<file path="config.mk">
export PLATFORM = asap7
export DESIGN_NAME = bitwise_lu_pipe
export DESIGN_NICKNAME = d
export VERILOG_FILES = /design/src/rtl/bitwise_pkg.sv /design/src/rtl/bitwise_op_core.sv /design/src/rtl/bitwise_lu_pipe.sv
export SDC_FILE = /design/constraint.sdc
export NUM_CORES = 1
export LEC_CHECK = 0
export ABC_CLOCK_PERIOD_IN_PS = 435
export BUFFER_PORTS_ARGS = -buffer_cell BUFx4_ASAP7_75t_R
export CORE_AREA = 1.5 1.5 13 13.2
export CORNER = TC
export CTS_CLUSTER_DIAMETER = 50
export DETAILED_ROUTE_END_ITERATION = 7
export DIE_AREA = 0 0 14.5 14.7
export PLACE_DENSITY_LB_ADDON = 0.05
export SLEW_MARGIN = 0
export SYNTH_ARGS = -nofsm -noshare
export SYNTH_HDL_FRONTEND = slang
export SYNTH_SLANG_ARGS = --single-unit
</file>
<file path="constraint.sdc">
# times in ps, capacitances in fF
create_clock -name clk_in -period 435 [get_ports clk_in]
set_input_delay 87 -clock clk_in [delete_from_list [all_inputs] [get_ports clk_in]]
set_output_delay 87 -clock clk_in [all_outputs]
set_load 10 [all_outputs]
</file>
<file path="src/rtl/bitwise_pkg.sv">
// Shared opcode encoding and helpers for the bitwise logic unit and its operation core.
package bitwise_pkg;

    typedef logic [2:0] op_t;

    localparam op_t OP_NOT    = 3'd0;
    localparam op_t OP_OR     = 3'd1;
    localparam op_t OP_NOR    = 3'd2;
    localparam op_t OP_AND    = 3'd3;
    localparam op_t OP_NAND   = 3'd4;
    localparam op_t OP_XOR    = 3'd5;
    localparam op_t OP_XNOR   = 3'd6;
    localparam op_t OP_PASS_B = 3'd7;

    // Result flags travel with the result so consumers never recompute them.
    typedef struct packed {
        logic zero;
        logic ones;
        logic parity;
    } flags_t;

endpackage

</file>
<file path="src/rtl/bitwise_op_core.sv">
// Purely combinational, bit-parallel bitwise operation selected by a 3-bit opcode.
module bitwise_op_core
    import bitwise_pkg::*;
#(
    parameter int WIDTH = 8
) (
    input  logic [WIDTH-1:0] a_i,
    input  logic [WIDTH-1:0] b_i,
    input  op_t              op_i,
    output logic [WIDTH-1:0] r_o
);

    always_comb begin
        r_o = b_i;
        case (op_i)
            OP_NOT:    r_o = ~a_i;
            OP_OR:     r_o = a_i | b_i;
            OP_NOR:    r_o = ~(a_i | b_i);
            OP_AND:    r_o = a_i & b_i;
            OP_NAND:   r_o = ~(a_i & b_i);
            OP_XOR:    r_o = a_i ^ b_i;
            OP_XNOR:   r_o = ~(a_i ^ b_i);
            OP_PASS_B: r_o = b_i;
            default:   r_o = b_i;
        endcase
    end

endmodule

</file>
<file path="src/rtl/bitwise_lu_pipe.sv">
// Registered bitwise logic unit: one output stage with valid/ready, accumulate mode,
// result flags and a count of accepted input transfers.
module bitwise_lu_pipe
    import bitwise_pkg::*;
#(
    parameter int               WIDTH    = 8,
    parameter int               CNT_W    = 16,
    parameter logic [WIDTH-1:0] ACC_INIT = '0
) (
    input  logic             clk_in,
    input  logic             rst_n_in,
    input  logic             in_valid_in,
    output logic             in_ready_out,
    input  logic [2:0]       op_in,
    input  logic             acc_mode_in,
    input  logic [WIDTH-1:0] a_in,
    input  logic [WIDTH-1:0] b_in,
    input  logic             acc_clr_in,
    output logic             out_valid_out,
    input  logic             out_ready_in,
    output logic [WIDTH-1:0] y_out,
    output logic             zero_out,
    output logic             ones_out,
    output logic             parity_out,
    output logic [WIDTH-1:0] acc_out,
    output logic [CNT_W-1:0] op_count_out
);

    logic             valid_q, valid_d;
    logic [WIDTH-1:0] y_q, y_d;
    flags_t           flags_q, flags_d;
    logic [WIDTH-1:0] acc_q, acc_d;
    logic [CNT_W-1:0] cnt_q, cnt_d;

    logic             xfer;
    logic [WIDTH-1:0] op_a;
    logic [WIDTH-1:0] result;

    // Handshake: a transfer happens on any edge where valid and ready are both high on
    // that side; the output stage is free when empty or being drained this same cycle,
    // so a new result can replace a consumed one with no bubble.
    assign in_ready_out = !valid_q || out_ready_in;
    assign xfer         = in_valid_in && in_ready_out;

    // Accumulate mode reads the pre-update accumulator, so back-to-back chains see
    // the previous write-back.
    assign op_a = acc_mode_in ? acc_q : a_in;

    bitwise_op_core #(
        .WIDTH (WIDTH)
    ) u_core (
        .a_i  (op_a),
        .b_i  (b_in),
        .op_i (op_t'(op_in)),
        .r_o  (result)
    );

    always_comb begin
        valid_d = valid_q;
        y_d     = y_q;
        flags_d = flags_q;
        acc_d   = acc_q;
        cnt_d   = cnt_q;

        if (xfer) begin
            valid_d        = 1'b1;
            y_d            = result;
            flags_d.zero   = (result == '0);
            flags_d.ones   = &result;
            flags_d.parity = ^result;
            cnt_d          = cnt_q + CNT_W'(1);
        end else if (valid_q && out_ready_in) begin
            valid_d = 1'b0;
        end

        // Clear beats the accumulate write-back; the transfer itself still completes.
        if (acc_clr_in) begin
            acc_d = '0;
        end else if (xfer && acc_mode_in) begin
            acc_d = result;
        end
    end

    always_ff @(posedge clk_in or negedge rst_n_in) begin
        if (!rst_n_in) begin
            valid_q <= 1'b0;
            y_q     <= '0;
            flags_q <= '0;
            acc_q   <= ACC_INIT;
            cnt_q   <= '0;
        end else begin
            valid_q <= valid_d;
            y_q     <= y_d;
            flags_q <= flags_d;
            acc_q   <= acc_d;
            cnt_q   <= cnt_d;
        end
    end

    assign out_valid_out = valid_q;
    assign y_out         = y_q;
    assign zero_out      = flags_q.zero;
    assign ones_out      = flags_q.ones;
    assign parity_out    = flags_q.parity;
    assign acc_out       = acc_q;
    assign op_count_out  = cnt_q;

endmodule

</file>
<file path="asap7_excerpts/config.mk">
# Excerpt of asap7/config.mk
# A value set with ?= is a default, which the design's own settings replace.
export DONT_USE_CELLS          = *x1p*_ASAP7* *xp*_ASAP7*
export DONT_USE_CELLS          += SDF* ICG*
export MIN_ROUTING_LAYER       ?= M2
export MIN_CLK_ROUTING_LAYER   ?= M4
export MAX_ROUTING_LAYER       ?= M7
</file>
<file path="asap7_excerpts/tech.lef">
# Excerpt of asap7/lef/asap7_tech_1x_201209.lef
LAYER M1
  TYPE ROUTING ;
  DIRECTION VERTICAL ;
  PITCH 0.036 ;
  WIDTH 0.018 ;
END M1
LAYER M2
  TYPE ROUTING ;
  DIRECTION HORIZONTAL ;
  WIDTH 0.018 ;
  PITCH 0.045 0.036 ;
END M2
LAYER M3
  TYPE ROUTING ;
  DIRECTION VERTICAL ;
  PITCH 0.036 ;
  WIDTH 0.018 ;
END M3
LAYER M4
  TYPE ROUTING ;
  DIRECTION HORIZONTAL ;
  PITCH 0.048 ;
  WIDTH 0.024 ;
END M4
LAYER M5
  TYPE ROUTING ;
  DIRECTION VERTICAL ;
  PITCH 0.048 ;
  WIDTH 0.024 ;
END M5
LAYER M6
  TYPE ROUTING ;
  DIRECTION HORIZONTAL ;
  PITCH 0.064 ;
  WIDTH 0.032 ;
END M6
LAYER M7
  TYPE ROUTING ;
  DIRECTION VERTICAL ;
  PITCH 0.064 ;
  WIDTH 0.032 ;
  TYPE ROUTING ;
  DIRECTION VERTICAL ;
END M7
# Excerpt of asap7/lef/asap7sc7p5t_28_R_1x_220121a.lef
SITE asap7sc7p5t
  CLASS CORE ;
  SIZE 0.054 BY 0.270 ;
END asap7sc7p5t
</file>
<file path="asap7_excerpts/setRC.tcl">
# Excerpt of asap7/setRC.tcl
# kohm/um and fF/um, for estimates until the routed wires are extracted.
set_layer_rc -layer M2 -resistance 4.62311E-02 -capacitance 1.84542E-01
set_layer_rc -layer M3 -resistance 3.63251E-02 -capacitance 1.53955E-01
set_layer_rc -layer M4 -resistance 2.03083E-02 -capacitance 1.89434E-01
set_layer_rc -layer M5 -resistance 1.93005E-02 -capacitance 1.71593E-01
set_layer_rc -layer M6 -resistance 1.18619E-02 -capacitance 1.76146E-01
set_layer_rc -layer M7 -resistance 1.25311E-02 -capacitance 1.47030E-01
set_wire_rc -signal -resistance 3.23151E-02 -capacitance 1.73323E-01
set_wire_rc -clock -resistance 5.13971E-02 -capacitance 1.44549E-01
</file>
<file path="asap7_excerpts/cells.lib">
/* Parts of the Liberty data used for synthesis and timing (excerpt, values as in the source).
   Cells: for some kinds of gate, the type with the most total area after synthesis (run 1). Some
   cells of the worst setup path after layout (run 1) are included. Some of that path's arcs have
   their delay table, with only the index points near the path's slews and loads. Of an arc's
   conditions, only those that set its delay on the path are kept. The other tables are samples, cut
   to their first index points. Units and nominal conditions, the same in each file, are given once.
   Everything else is left out. */
/* asap7/lib/NLDM/asap7sc7p5t_AO_RVT_TT_nldm_211120.lib.gz */
library (asap7sc7p5t_AO_RVT_TT_nldm_211120) {
  delay_model : table_lookup;
  capacitive_load_unit (1,ff);
  leakage_power_unit : "1pW";
  time_unit : "1ps";
  voltage_unit : "1V";
  nom_temperature : 25;
  nom_voltage : 0.7;
  operating_conditions (PVT_0P7V_25C) {
    process : 1;
    temperature : 25;
    voltage : 0.7;
  }
  cell (AO211x2_ASAP7_75t_R) {
    area : 0.23328;
    leakage_power () {
      value : 187.765;
    }
    pin (Y) {
      direction : output;
      function : "(A1 * A2) + (B) + (C)";
    }
    pin (A1) {
      direction : input;
      capacitance : 0.904652;
      rise_capacitance : 0.889725;
      fall_capacitance : 0.904652;
    }
    pin (A2) {
      direction : input;
      capacitance : 0.85239;
      rise_capacitance : 0.844793;
      fall_capacitance : 0.85239;
    }
    pin (B) {
      direction : input;
      capacitance : 0.820134;
      rise_capacitance : 0.806436;
      fall_capacitance : 0.820134;
    }
    pin (C) {
      direction : input;
      capacitance : 0.859869;
      rise_capacitance : 0.859869;
      fall_capacitance : 0.858046;
    }
  }
}
/* asap7/lib/NLDM/asap7sc7p5t_INVBUF_RVT_TT_nldm_220122.lib.gz */
library (asap7sc7p5t_INVBUF_RVT_TT_nldm_211120) {
  cell (INVx1_ASAP7_75t_R) {
    area : 0.04374;
    leakage_power () {
      value : 51.1588;
    }
    pin (Y) {
      direction : output;
      function : "!A";
    }
    pin (A) {
      direction : input;
      capacitance : 0.619928;
      rise_capacitance : 0.619928;
      fall_capacitance : 0.619647;
    }
  }
}
/* asap7/lib/NLDM/asap7sc7p5t_OA_RVT_TT_nldm_211120.lib.gz */
library (asap7sc7p5t_OA_RVT_TT_nldm_211120) {
  lu_table_template (delay_template_7x7_x1) {
    variable_1 : input_net_transition;
    variable_2 : total_output_net_capacitance;
  }
  cell (OAI21x1_ASAP7_75t_R) {
    area : 0.11664;
    pin (Y) {
      direction : output;
      function : "(!A1 * !A2) + (!B)";
      timing () {
        related_pin : "A1";
        timing_sense : negative_unate;
        timing_type : combinational;
        cell_fall (delay_template_7x7_x1) {
          index_1 ("20, 40");
          index_2 ("1.44, 2.88");
          values ( \
            "12.9974, 17.48", \
            "16.0822, 21.3603" \
          );
        }
      }
    }
    pin (A1) {
      direction : input;
      capacitance : 1.1124;
      rise_capacitance : 1.1124;
      fall_capacitance : 1.09705;
    }
    pin (A2) {
      direction : input;
      capacitance : 0.952497;
      rise_capacitance : 0.952497;
      fall_capacitance : 0.952422;
    }
    pin (B) {
      direction : input;
      capacitance : 1.25069;
      rise_capacitance : 1.24855;
      fall_capacitance : 1.25069;
    }
  }
}
/* asap7/lib/NLDM/asap7sc7p5t_SEQ_RVT_TT_nldm_220123.lib */
library (asap7sc7p5t_SEQ_RVT_TT_nldm_220123) {
  lu_table_template (delay_template_7x7) {
    variable_1 : input_net_transition;
    variable_2 : total_output_net_capacitance;
  }
  power_lut_template (passive_power_template_7x1) {
    variable_1 : input_transition_time;
  }
  cell (DFFASRHQNx1_ASAP7_75t_R) {
    area : 0.37908;
    leakage_power () {
      value : 288.555;
    }
    pin (QN) {
      direction : output;
      function : "IQN";
      timing () {
        related_pin : "CLK";
        timing_sense : non_unate;
        timing_type : rising_edge;
        cell_rise (delay_template_7x7) {
          index_1 ("20, 40, 80");
          index_2 ("1.44, 2.88");
          values ( \
            "61.5683, 70.0939", \
            "67.1315, 75.668", \
            "75.034, 83.5705" \
          );
        }
      }
    }
    pin (CLK) {
      direction : input;
      capacitance : 0.462899;
      rise_capacitance : 0.462899;
      fall_capacitance : 0.461096;
      internal_power () {
        when : "(!D * !RESETN * !SETN * !QN)";
        rise_power (passive_power_template_7x1) {
          index_1 ("5, 10");
          values ( \
            "0.267014, 0.264108" \
          );
        }
      }
    }
    pin (D) {
      direction : input;
      capacitance : 0.561679;
      rise_capacitance : 0.561679;
      fall_capacitance : 0.558755;
    }
    pin (RESETN) {
      direction : input;
      capacitance : 0.73979;
      rise_capacitance : 0.73979;
      fall_capacitance : 0.737324;
    }
    pin (SETN) {
      direction : input;
      capacitance : 1.07945;
      rise_capacitance : 1.07724;
      fall_capacitance : 1.07945;
    }
    ff (IQN,IQNN) {
      clear : "!SETN";
      clocked_on : "CLK";
      next_state : "!D";
      preset : "!RESETN";
    }
  }
}
/* asap7/lib/NLDM/asap7sc7p5t_SIMPLE_RVT_TT_nldm_211120.lib.gz */
library (asap7sc7p5t_SIMPLE_RVT_TT_nldm_211120) {
  lu_table_template (delay_template_7x7_x1) {
    variable_1 : input_net_transition;
    variable_2 : total_output_net_capacitance;
  }
  cell (NAND2x1_ASAP7_75t_R) {
    area : 0.08748;
    leakage_power () {
      value : 91.2355;
    }
    pin (Y) {
      direction : output;
      function : "(!A) + (!B)";
    }
    pin (A) {
      direction : input;
      capacitance : 0.990183;
      rise_capacitance : 0.990183;
      fall_capacitance : 0.953971;
    }
    pin (B) {
      direction : input;
      capacitance : 0.990331;
      rise_capacitance : 0.988843;
      fall_capacitance : 0.990331;
    }
  }
  cell (NOR2x1_ASAP7_75t_R) {
    area : 0.08748;
    pin (Y) {
      direction : output;
      function : "(!A * !B)";
      timing () {
        related_pin : "B";
        timing_sense : negative_unate;
        timing_type : combinational;
        cell_rise (delay_template_7x7_x1) {
          index_1 ("20, 40, 80");
          index_2 ("1.44, 2.88, 5.76");
          values ( \
            "15.8252, 21.623, 32.8967", \
            "20.4139, 27.8606, 39.4473", \
            "26.358, 36.3008, 51.8688" \
          );
        }
      }
    }
    pin (A) {
      direction : input;
      capacitance : 1.00136;
      rise_capacitance : 0.963743;
      fall_capacitance : 1.00136;
    }
    pin (B) {
      direction : input;
      capacitance : 1.01718;
      rise_capacitance : 1.01718;
      fall_capacitance : 1.01471;
    }
  }
  cell (OR2x2_ASAP7_75t_R) {
    area : 0.08748;
    pin (Y) {
      direction : output;
      function : "(A) + (B)";
      timing () {
        related_pin : "B";
        timing_sense : positive_unate;
        timing_type : combinational;
        cell_fall (delay_template_7x7_x1) {
          index_1 ("10, 20, 40, 80");
          index_2 ("1.44, 2.88");
          values ( \
            "24.0987, 27.5225", \
            "27.3217, 30.7461", \
            "33.2661, 36.7419", \
            "41.655, 45.286" \
          );
        }
      }
    }
    pin (A) {
      direction : input;
      capacitance : 0.506717;
      rise_capacitance : 0.495458;
      fall_capacitance : 0.506717;
    }
    pin (B) {
      direction : input;
      capacitance : 0.520764;
      rise_capacitance : 0.520764;
      fall_capacitance : 0.519559;
    }
  }
  cell (XNOR2x1_ASAP7_75t_R) {
    area : 0.17496;
    pin (Y) {
      direction : output;
      function : "(A * B) + (!A * !B)";
      timing () {
        related_pin : "B";
        timing_sense : positive_unate;
        timing_type : combinational;
        when : "A";
        cell_rise (delay_template_7x7_x1) {
          index_1 ("20, 40, 80");
          index_2 ("0.72, 1.44, 2.88");
          values ( \
            "22.8288, 24.8575, 28.4191", \
            "26.5616, 28.6793, 32.3506", \
            "32.2689, 34.4642, 38.1911" \
          );
        }
      }
    }
    pin (A) {
      direction : input;
      capacitance : 1.51956;
      rise_capacitance : 1.48636;
      fall_capacitance : 1.51956;
    }
    pin (B) {
      direction : input;
      capacitance : 1.51635;
      rise_capacitance : 1.50544;
      fall_capacitance : 1.51635;
    }
  }
}
</file>
After elaboration in Yosys (flattened, before gate mapping)
Cells that the tools add are included.
Widths: inputs -> output; s select.

storage, ports and cells
  bits in registers = 36
  bits of input ports = 25
  output and inout port bits = 37
  word-level logic and storage cells = 39

cells by class
  add/sub/neg operators = 1
  equality and inequality tests = 7
  mux-type cells = 6
  bitwise logic cells = 7
  reduce and logical (&&, ||, !) cells = 11

operators by type and width
  operator               count
  $pmux 8 s8             1
  $not 8->8              4
  $mux 8                 3
  $add 16x1->16 const B  1
  $eq 3x3->1 const B     4
  $and 8x8->8            1
  $logic_not 8->1        1
  $or 8x8->8             1
  $reduce_and 8->1       1
  $reduce_xor 8->1       1
  $xor 8x8->8            1
  $eq 3x2->1 const B     2
  $reduce_bool 2->1      2
  $eq 3x1->1 const B     1
  $logic_and 1x1->1      3
  $logic_not 3->1        1
  $mux 1                 2
  $logic_not 1->1        1
  $logic_or 1x1->1       1

Longest topological paths before layout
Gate-level depths: netlist (run 1).

  depth in word-level cells = 6
  gate-level depth with buffers = 9
  mapped depth without buffers = 7

Hierarchy
A second synthesis (run 1) with hierarchy kept.

second synthesis, totals
  cell total of the unflattened synthesis = 248
  area total of the unflattened synthesis = 33.053 um2

modules (own cells, without submodules)
  module           instances  cells each  area each (um2)  sequential area each (um2)
  bitwise_lu_pipe  1          184         26.783           13.647
  bitwise_op_core  1          64          6.269            0.000

Worst setup path after synthesis (run 1)
OpenSTA, ideal clock, no wires.

  kind = input port to flip-flop
  from = in in_valid_in
  to = reg cnt_q[15] (netlist: op_count_out[15])
  setup time = 27.8 ps
  arrival = 330.2 ps
  data required time = 407.2 ps
  setup slack = 77.0 ps
  stages = 7
  path buffers = 0
  path through = OAI21x1 > OR5x1 > OR5x1 > OR2x2 > OR3x1 > NOR2x1 > XNOR2x1

between the ends
  word-level cells in the longest chain between the ends = 1

RTL lines
  what                  line                   source
  from (decl)           bitwise_lu_pipe.sv:12  input logic in_valid_in,
  $logic_and 1x1->1     bitwise_lu_pipe.sv:43  assign xfer = in_valid_in && in_ready_out;
  to (signal assigned)  bitwise_lu_pipe.sv:96  cnt_q <= cnt_d;
  to (decl)             bitwise_lu_pipe.sv:33  logic [CNT_W-1:0] cnt_q, cnt_d;

Every way passes these cells.
A chain may end at the register's enable or synchronous reset.

Worst setup path after layout (run 1)
  from = reg valid_q (netlist: out_valid_out)
  to = reg cnt_q[15] (netlist: op_count_out[15])

between the ends
  word-level cells in the longest chain between the ends = 3

RTL lines
  what                    line                   source
  from (decl)             bitwise_lu_pipe.sv:29  logic valid_q, valid_d;
  from (signal assigned)  bitwise_lu_pipe.sv:92  valid_q <= valid_d;
  $logic_not 1->1         bitwise_lu_pipe.sv:42  assign in_ready_out = !valid_q || out_ready_in;
  $logic_or 1x1->1        bitwise_lu_pipe.sv:42
  $logic_and 1x1->1       bitwise_lu_pipe.sv:43

Every way passes these cells.

Use of the excerpt's cells after synthesis (run 1)
cells by type
  cell type         count  area of all instances (um2)
  DFFASRHQNx1       36     13.647
  AO211x2           15     3.499
  NAND2x1           26     2.274
  INVx1             46     2.012
  NOR2x1            10     0.875
  OR2x2             6      0.525
  OAI21x1           4      0.467
  XNOR2x1           1      0.175
  other types (22)  132    15.192
  all cells         276    38.666

Cell delays on the worst setup path of the routed design (run 1)
Extracted parasitics: loads include the wires, and delays are computed at the effective capacitance, not at the whole load.

launch
  kind = flip-flop to flip-flop
  clock arrival at the launching flip-flop = 55.5 ps

arc by arc
  cell type    arc        transitions   input wire delay (ps)  input slew (ps)  load (fF)  cell delay (ps)  arrival at the output (ps)
  DFFASRHQNx1  CLK -> QN  rise -> rise  0.0                    22.0             2.38       67.6             123.2
  OAI21x1      A1 -> Y    rise -> fall  0.1                    35.2             1.56       15.7             139.0
  OR5x1        E -> Y     fall -> fall  0.2                    17.7             4.72       67.0             206.1
  OR5x1        D -> Y     fall -> fall  0.9                    46.6             1.61       57.7             264.6
  OR2x2        B -> Y     fall -> fall  0.2                    23.1             2.51       30.7             295.5
  OR3x1        C -> Y     fall -> fall  0.2                    15.2             2.51       38.0             333.7
  NOR2x1       B -> Y     fall -> rise  0.3                    24.8             1.57       17.4             351.4
  XNOR2x1      B -> Y     rise -> rise  0.1                    21.6             0.75       23.2             374.7

at the end point
  arrival = 374.8 ps
  data required time = 471.6 ps
  setup slack = 96.8 ps

==> results of run 1 <==
state kept, by name (all words and copies together), names as in the netlist:
register / cells
op_count_out: 16
acc_out: 8
y_out: 8
ones_out: 1
out_valid_out: 1
parity_out: 1
zero_out: 1
final cells by class:
class                   count  area [sq um]
clock buffers               7        0.8602
repair buffers             62         6.313
clock inverters             1       0.07290
inverters                  48         2.143
fillers                   689         80.80
tie cells                  36         1.575
flip-flops and latches     36         13.65
well taps                  84         2.449
multi-input cells         181         21.96
cell usage in the layout, fill, tap and decap left out, types with 2 or more instances in the layout:
| cell | netlist | routed |
|---|---|---|
| AO21x1 | 19 | 19 |
| DFFASRHQNx1 | 36 | 36 |
| OA211x2 | 16 | 16 |
| OR2x2 | 6 | 6 |
| OR3x1 | 12 | 12 |
| OAI21x1 | 4 | 4 |
| NAND2x1 | 26 | 26 |
| AO211x2 | 15 | 15 |
| OR4x1 | 3 | 3 |
| INVx1 | 46 | 46 |
| OR5x1 | 2 | 2 |
| TIEHIx1 | 1 | 36 |
| AND2x2 | 6 | 6 |
| AO221x1 | 7 | 7 |
| NAND3x1 | 7 | 7 |
| AND5x1 | 2 | 2 |
| BUFx8 | 0 | 2 |
| AOI221x1 | 7 | 7 |
| BUFx4 | 0 | 66 |
| OA21x2 | 8 | 8 |
| XNOR2x2 | 11 | 11 |
| INVx3 | 1 | 2 |
| AOI211x1 | 3 | 3 |
| AND3x1 | 14 | 14 |
| NOR2x1 | 10 | 10 |
final timing paths:
path | start | end | depth (start not counted)
min in group clk_in | in_valid_in | out_valid_out$_DFFE_PN0P_ | 3
max | out_valid_out$_DFFE_PN0P_ | op_count_out[15]$_DFFE_PN0P_ | 7
min | rst_n_in | op_count_out[15]$_DFFE_PN0P_ | 1
max reg2reg | out_valid_out$_DFFE_PN0P_ | op_count_out[15]$_DFFE_PN0P_ | 7
min reg2reg | zero_out$_DFFE_PN0P_ | zero_out$_DFFE_PN0P_ | 1
max in group asynchronous | rst_n_in | y_out[2]$_DFFE_PN0P_ | 1
kinds of logic (layout without fill, tap and decap cells):
| kind of cell | after synthesis | in the layout | synth area share |
|---|---|---|---|
| buffers and inverters | 58 | 118 | 0.07805 |
| other | 1 | 36 | 0.001131 |
| xor gates and xnor gates | 12 | 12 | 0.05015 |
| and+or+nand+nor | 88 | 88 | 0.2164 |
| AOI/OAI and AO/OA | 81 | 81 | 0.3013 |
| DFF | 36 | 36 | 0.3529 |
worst reg2reg max path, stage delays in order (launching register included):
cell and delay, ps:
DFFASRHQNx1 68, OAI21x1 16, OR5x1 67, OR5x1 59, OR2x2 31, OR3x1 38, NOR2x1 18, XNOR2x1 23
layer usage:
metal / wire [microns] / global-route usage / up-vias
M6: 0 / 0 / 0
M7: 0 / 0 / -
M2: 389 / 0.1140 / 1568
M3: 383 / 0.09258 / 103
M5: 37 / 0.01910 / 0
M1: - / - / 1114
M4: 46 / 0.01501 / 33
per-stage QoR:
stage	utilization	std cells	cell area, sq um
after floorplan	-	311	40.20
after global placement	0.3704	447	48.08
after detailed placement	0.3704	447	48.08
after CTS	0.3776	455	49.02
after global routing	0.3776	455	49.02
final	0.3776	455	49.02
power groups by stage:
stage | Sequential [mW] | Combinational, mW | Clock (mW)
2_1_floorplan | 0.118 | 0.159 | 0
3_3_place_gp | 0.120 | 0.209 | 0
3_5_place_dp | 0.120 | 0.209 | 0
4_1_cts | 0.118 | 0.210 | 0.0717
5_1_grt | 0.119 | 0.216 | 0.0748
6_report | 0.118 | 0.207 | 0.0703
==> metrics.txt, run 1 <==
synth warn=1; Critical Path Source Type=register; 1st-iter DRT viols=58; CTS Hold Buffers Added=0; H-tree levels=2; Buf+Inv Stages, Crit Path=0; 1st-pass router iterations=4; Place WS=46.16 ps; DR vias=2818; CTS tree=built; global-route wire length before repair=1341 microns; PortBufs=61; WP data arrival=375 ps; Slew @ Worst Pin=91.27 ps; Post-route DRC=0; Max clock buf depth=2; # rows=42; vias in the first global route=2593; Die Ht=14.70 microns; Crit. End Element=register; total power=0.3958 mW; Top delay family on crit path=simple AND/OR/NAND/NOR gates; final setup TNS=0 ps; CTS clk-pin slew, worst paths=22 ps; Die X=14.50 microns; Syn-to-layout area delta=26.77%; sequential area share after synthesis=0.3529; # diodes=0; HPWL after DPL=689.3 microns; Tmin final=338.2 ps; WL final=856 microns; final hold vios=0; cell area after synthesis=38.67 sq um; gpl congestion=0.5113; Reg2Reg Setup Slack=97 ps; clk_skew=3.536 ps; max cap viols=0; GRT Overall Usage=0.04921; top cells by area, synth=DFFASRHQNx1 35%, AO211x2 9.0%, NAND2x1 5.9%; Crit Path Max Fanout=6; share of cells above drive strength 1=0.3639; clock insertion delay at the later pin of the skew report=56 ps; Final Cycle Share=0.7774; I/O pins=62; relative slew slack=0.7148; prevailing post-synth register cell=DFFASRHQNx1; Worst path slowest cell=DFFASRHQNx1; CTS resizes=0; area of the core=129.8 sq um; CP cell instances=OAI21x1, OR5x1, OR5x1, OR2x2, OR3x1, NOR2x1, XNOR2x1; biggest area consumer among synthesized cells=DFFASRHQNx1; cell with the most instances after synthesis=INVx1; fin nets=395; GRT Residual Overflow=0; most instantiated cells after synthesis=46 x INVx1, 36 x DFFASRHQNx1, 26 x NAND2x1, 19 x AO21x1, 16 x OA211x2; CTS Buf Count=5; fmax=2957 MHz; Yosys cell types=30; share of the synthesized area in the top cell type=0.3529; Cell Int Power=0.2210 mW; drt via density=6.193; type of the worst setup path=register to register; pwr dens=8074 nW/um^2; status=finished, final reports clean; mean post-synth cell area=0.1401 sq um; Leak=32.98 nW; fin. max-slew vios=0; post-CTS setup buffers=0; Starting Density=0.2978; Die ar.=213.2 sq um; Final WS setup=96.83 ps; Hold/Removal Path Class=input port to asynchronous set/reset pin; largest net degree at the start of global routing=37; post-route ant nets=0; Critical Path RT=472 ps; Gate power share=0.524; DR WL/cell=1.881 microns; Seq pwr share=0.298; Net Sw Power=0.1747 mW; hold slack=46.02 ps; Post-Synthesis Cells=276; root buf cell=BUFx4; Sw Share=0.4415; clock power share=0.178; synthesized flop and latch total=36; Max IR drop VDD=2.732 mV; Crit path top cell by count=OR5x1; TritonCTS Sinks=36; # setup viols final=0; FFs w/ async S/R, synth=1.000; slowest stage delay, CP=68 ps; RSZ-0062 raised after global routing=no
Note: power is estimated with default switching activity, not from simulation.
==> run 2: changes to the inputs <==
- ABC_AREA: default -> 1
- ABC_CLOCK_PERIOD_IN_PS: 435 -> 280
- CORE_AREA: 1.5 1.5 13 13.2 -> 1.5 1.5 14.3 14.5
- DIE_AREA: 0 0 14.5 14.7 -> 0 0 15.8 16
- clock period: 435 -> 280 ps (I/O delays scaled with it)
==> run 2 against run 1 <==
Against the previous run:
- the run now ends with setup timing unresolved
- non-clock buffer count is 67 higher
- fmax increased by 11%
- register-to-register slack got worse by 120 ps
- final cell count up 36%
- count of clock-buffer cells in the layout grew 1
- via count rose by 22%
- flip-flop and latch count unchanged
- synthesized area increased by 23%
- clock skew down 0.79 ps
- critical endpoint is now parity_out$_DFFE_PN0P_
- largest power group unchanged
==> metrics.txt, run 2 <==
prevailing post-synth register cell=DFFASRHQNx1 (unchanged); clock power share=0.146 (was 0.178); Sw Share=0.4615 (was 0.4415); Max clock buf depth=2 (unchanged); HPWL after DPL=891.7 microns (was 689.3 microns); 1st-pass router iterations=2 (was 4); status=finished, violations left (was finished, final reports clean); # diodes=0 (unchanged); simple-gate share of the synthesized area=0.3788 (was 0.2164); Critical Path Source Type=register (unchanged); Crit path top cell by count=XOR2x1 (was OR5x1); I/O pins=62 (unchanged); most frequent cells in the layout=66 x BUFx4, 56 x BUFx3, 52 x INVx1 (was 66 x BUFx4, 46 x INVx1, 36 x DFFASRHQNx1, 36 x TIEHIx1, 26 x NAND2x1); total power=0.6889 mW (was 0.3958 mW); Post-Synthesis Cells=362 (was 276); slowest stage delay, CP=78 ps (was 68 ps); Worst path slowest cell=DFFASRHQNx1 (unchanged); max reg flops=16 (unchanged); max layer used=M5 (unchanged); Final Cycle Share=1.086 (was 0.7774); biggest area consumer among synthesized cells=DFFASRHQNx1 (unchanged); GRT Overall Usage=0.05328 (was 0.04921); max cap viols=0 (unchanged); Final WS setup=-24.18 ps (was 96.83 ps); gpl congestion=0.5380 (was 0.5113); relative slew slack=0.7109 (was 0.7148); CTS clk-pin slew, worst paths=21 ps (was 22 ps); pwr dens=10680 nW/um^2 (was 8074 nW/um^2); CTS Hold Buffers Added=0 (unchanged); Seq pwr share=0.254 (was 0.298); RSZ-0062 raised after global routing=yes (was no); synthesized flop and latch total=36 (unchanged); top cells by area, synth=DFFASRHQNx1 29%, NOR2x1 6.6%, OAI21x1 6.1% (was DFFASRHQNx1 35%, AO211x2 9.0%, NAND2x1 5.9%); sequential area share after synthesis=0.2864 (was 0.3529); Slew @ Worst Pin=92.50 ps (was 91.27 ps); 1st-iter DRT viols=53 (was 58); clock insertion delay at the later pin of the skew report=56 ps (about the same); share of cells above drive strength 1=0.4054 (was 0.3639); failing checks=setup timing; Place WS=-65.98 ps (was 46.16 ps); DRT M2 WL=440 microns (was 389 microns); Starting Density=0.2946 (was 0.2978); Net Sw Power=0.3180 mW (was 0.1747 mW); Critical Path RT=318 ps (was 472 ps); post-route ant nets=0 (unchanged); WL M3=555 microns (was 383 microns); synthesized-area fraction occupied by adder cells=0 (unchanged); largest family of logic cells by synthesized area=simple AND/OR/NAND/NOR gates (was compound AO/OA/AOI/OAI gates); # placed instances=606 (was 447); Crit Path Max Fanout=3 (was 6); CTS tree=built (unchanged); Tmin final=304.2 ps (was 338.2 ps); Util after Layout=0.3988 (was 0.3776); Hold/Removal Path Class=input port to asynchronous set/reset pin (unchanged); WP data arrival=342 ps (was 375 ps); root buf cell=BUFx4 (unchanged); type of the worst setup path=register to register (unchanged); Top delay family on crit path=XOR/XNOR gates (was simple AND/OR/NAND/NOR gates); H-tree levels=2 (unchanged); share of the synthesized area in the top cell type=0.2864 (was 0.3529); M4 Wirelength=53 microns (was 46 microns); clk_skew=2.751 ps (was 3.536 ps); vias in the first global route=3354 (was 2593); most instantiated cells after synthesis=56 x INVx1, 36 x DFFASRHQNx1, 36 x NOR2x1, 30 x NAND2x1, 25 x OAI21x1 (was 46 x INVx1, 36 x DFFASRHQNx1, 26 x NAND2x1, 19 x AO21x1, 16 x OA211x2); # rows=47 (was 42); global-route wire length before repair=1732 microns (was 1341 microns); Max IR drop VDD=3.109 mV (was 2.732 mV); mean post-synth cell area=0.1316 sq um (was 0.1401 sq um); FFs w/ async S/R, synth=1.000 (unchanged); final hold vios=0 (unchanged); drt via density=5.567 (was 6.193); cell area after synthesis=47.65 sq um (was 38.67 sq um); Leak=52.06 nW (was 32.98 nW); largest net degree at the start of global routing=37 (unchanged); TritonCTS Sinks=36 (unchanged); # setup viols final=7 (was 0); fmax=3288 MHz (was 2957 MHz); Reg2Reg Setup Slack=-24 ps (was 97 ps); XOR/XNOR Fraction of Synth Area=0.07283 (was 0.05015); Syn-to-layout area delta=35.34% (was 26.77%); DR WL/cell=1.762 microns (was 1.881 microns); Cell Int Power=0.3709 mW (was 0.2210 mW); Post-route DRC=0 (unchanged); GRT Residual Overflow=0 (unchanged); fin. max-slew vios=0 (unchanged); # fillers=872 (was 689); CP cell instances=NAND2x2, OAI21x1, AOI22x1, NAND2x1, NOR2x1, NAND2x2, XOR2x1, XOR2x1, XOR2x1, AOI21x1 (was OAI21x1, OR5x1, OR5x1, OR2x2, OR3x1, NOR2x1, XNOR2x1); Die X=15.80 microns (was 14.50 microns); fin nets=547 (was 395); synth warn=1 (unchanged); Gate power share=0.600 (was 0.524); WL final=1087 microns (was 856 microns); cell with the most instances after synthesis=INVx1 (unchanged); Non-Filler Instances=617 (was 455); CTS Buf Count=5 (unchanged); Die ar.=252.8 sq um (was 213.2 sq um); PortBufs=61 (unchanged); Crit. End Element=register (unchanged); hold slack=12.49 ps (was 46.02 ps); area of the core=161.7 sq um (was 129.8 sq um); most common cell after layout, fill and taps aside=BUFx4 (unchanged); Die Ht=16 microns (was 14.70 microns); DR vias=3435 (was 2818); Yosys cell types=35 (was 30); Compound-Gate Fraction of Synth Area=0.1631 (was 0.3013); Buf+Inv Stages, Crit Path=0 (unchanged)
[run 2: changes by cell type in the layout (fill, tap and decap cells not counted), moves of 10 or more]
| cell | change |
|---|---|
| OAI21x1 | +21 |
| INVx2 | +10 |
| XOR2x2 | +14 |
| BUFx6f | +12 |
| NOR2x1 | +26 |
| XNOR2x2 | -11 |
| OR3x1 | -11 |
| BUFx3 | +55 |
| NAND2x2 | +20 |
| AO211x2 | -15 |
| OA211x2 | -16 |
| AOI21x1 | +12 |
[run 2: per-stage QoR]
step	setup TNS (ps)	cell area [sq um]
2_1_floorplan	-303.9	49.43
3_3_place_gp	-647.1	62.91
3_5_place_dp	-655.2	62.91
4_1_cts	-99.09	64.27
5_1_grt	-181.3	64.49
6_report	-88.01	64.49
[run 2: logic make-up after synthesis]
logic type | count (synthesis)
buffers and inverters | 76
other | 1
flip-flops | 36
XOR/XNOR | 21
AND/OR/NAND/NOR | 161
AO/OA/AOI/OAI | 67
[run 2: final timing paths]
| check | from | endpoint | depth (start not counted) |
|---|---|---|---|
| setup / recovery | acc_out[4]$_DFFE_PN0P_ | parity_out$_DFFE_PN0P_ | 10 |
| hold / removal | rst_n_in | op_count_out[1]$_DFFE_PN0P_ | 1 |
| setup reg to reg | acc_out[4]$_DFFE_PN0P_ | parity_out$_DFFE_PN0P_ | 10 |
| hold reg to reg | zero_out$_DFFE_PN0P_ | zero_out$_DFFE_PN0P_ | 1 |
| max in group asynchronous | rst_n_in | y_out[2]$_DFFE_PN0P_ | 1 |
| min in group clk_in | in_valid_in | out_valid_out$_DFFE_PN0P_ | 2 |
[run 2: power groups by stage]
stage,registers [mW],clock network [mW],logic (mW)
after floorplan,0.177,0,0.290
after global placement,0.178,0,0.414
after detailed placement,0.179,0,0.414
after CTS,0.175,0.104,0.416
after global routing,0.177,0.108,0.432
final,0.175,0.101,0.413
[run 2: layout make-up]
| cell class | instances | area [sq um] | area share |
|---|---|---|---|
| multi-input combinational | 249 | 29.76 | 0.4615 |
| sequential | 36 | 13.65 | 0.2116 |
| timing repair buffer | 129 | 12.87 | 0.1996 |
| inverter | 65 | 3.062 | 0.04748 |
| tap | 94 | 2.741 | 0.04251 |
| tie | 36 | 1.575 | 0.02442 |
| clock buffer | 8 | 0.8311 | 0.01289 |
[run 2: routing by layer]
layer	GRT usage	vias up
M7	0	-
M6	0	0
M5	0.01436	0
M4	0.01565	41
M3	0.1129	108
M2	0.1140	1863
M1	-	1423
[run 2: timing repair]
action | CTS | global route
setup endpoints to repair | 8 | 19
pin swaps | 8 | 3
setup buffers | 2 | 1
gates resized for setup | 6 | 3
[run 2: worst register-to-register path, stage delays in order, from the launching register on]
cell	delay, ps
DFFASRHQNx1	78
NAND2x2	25
OAI21x1	24
AOI22x1	21
NAND2x1	13
NOR2x1	17
NAND2x2	13
XOR2x1	28
XOR2x1	29
XOR2x1	28
AOI21x1	13
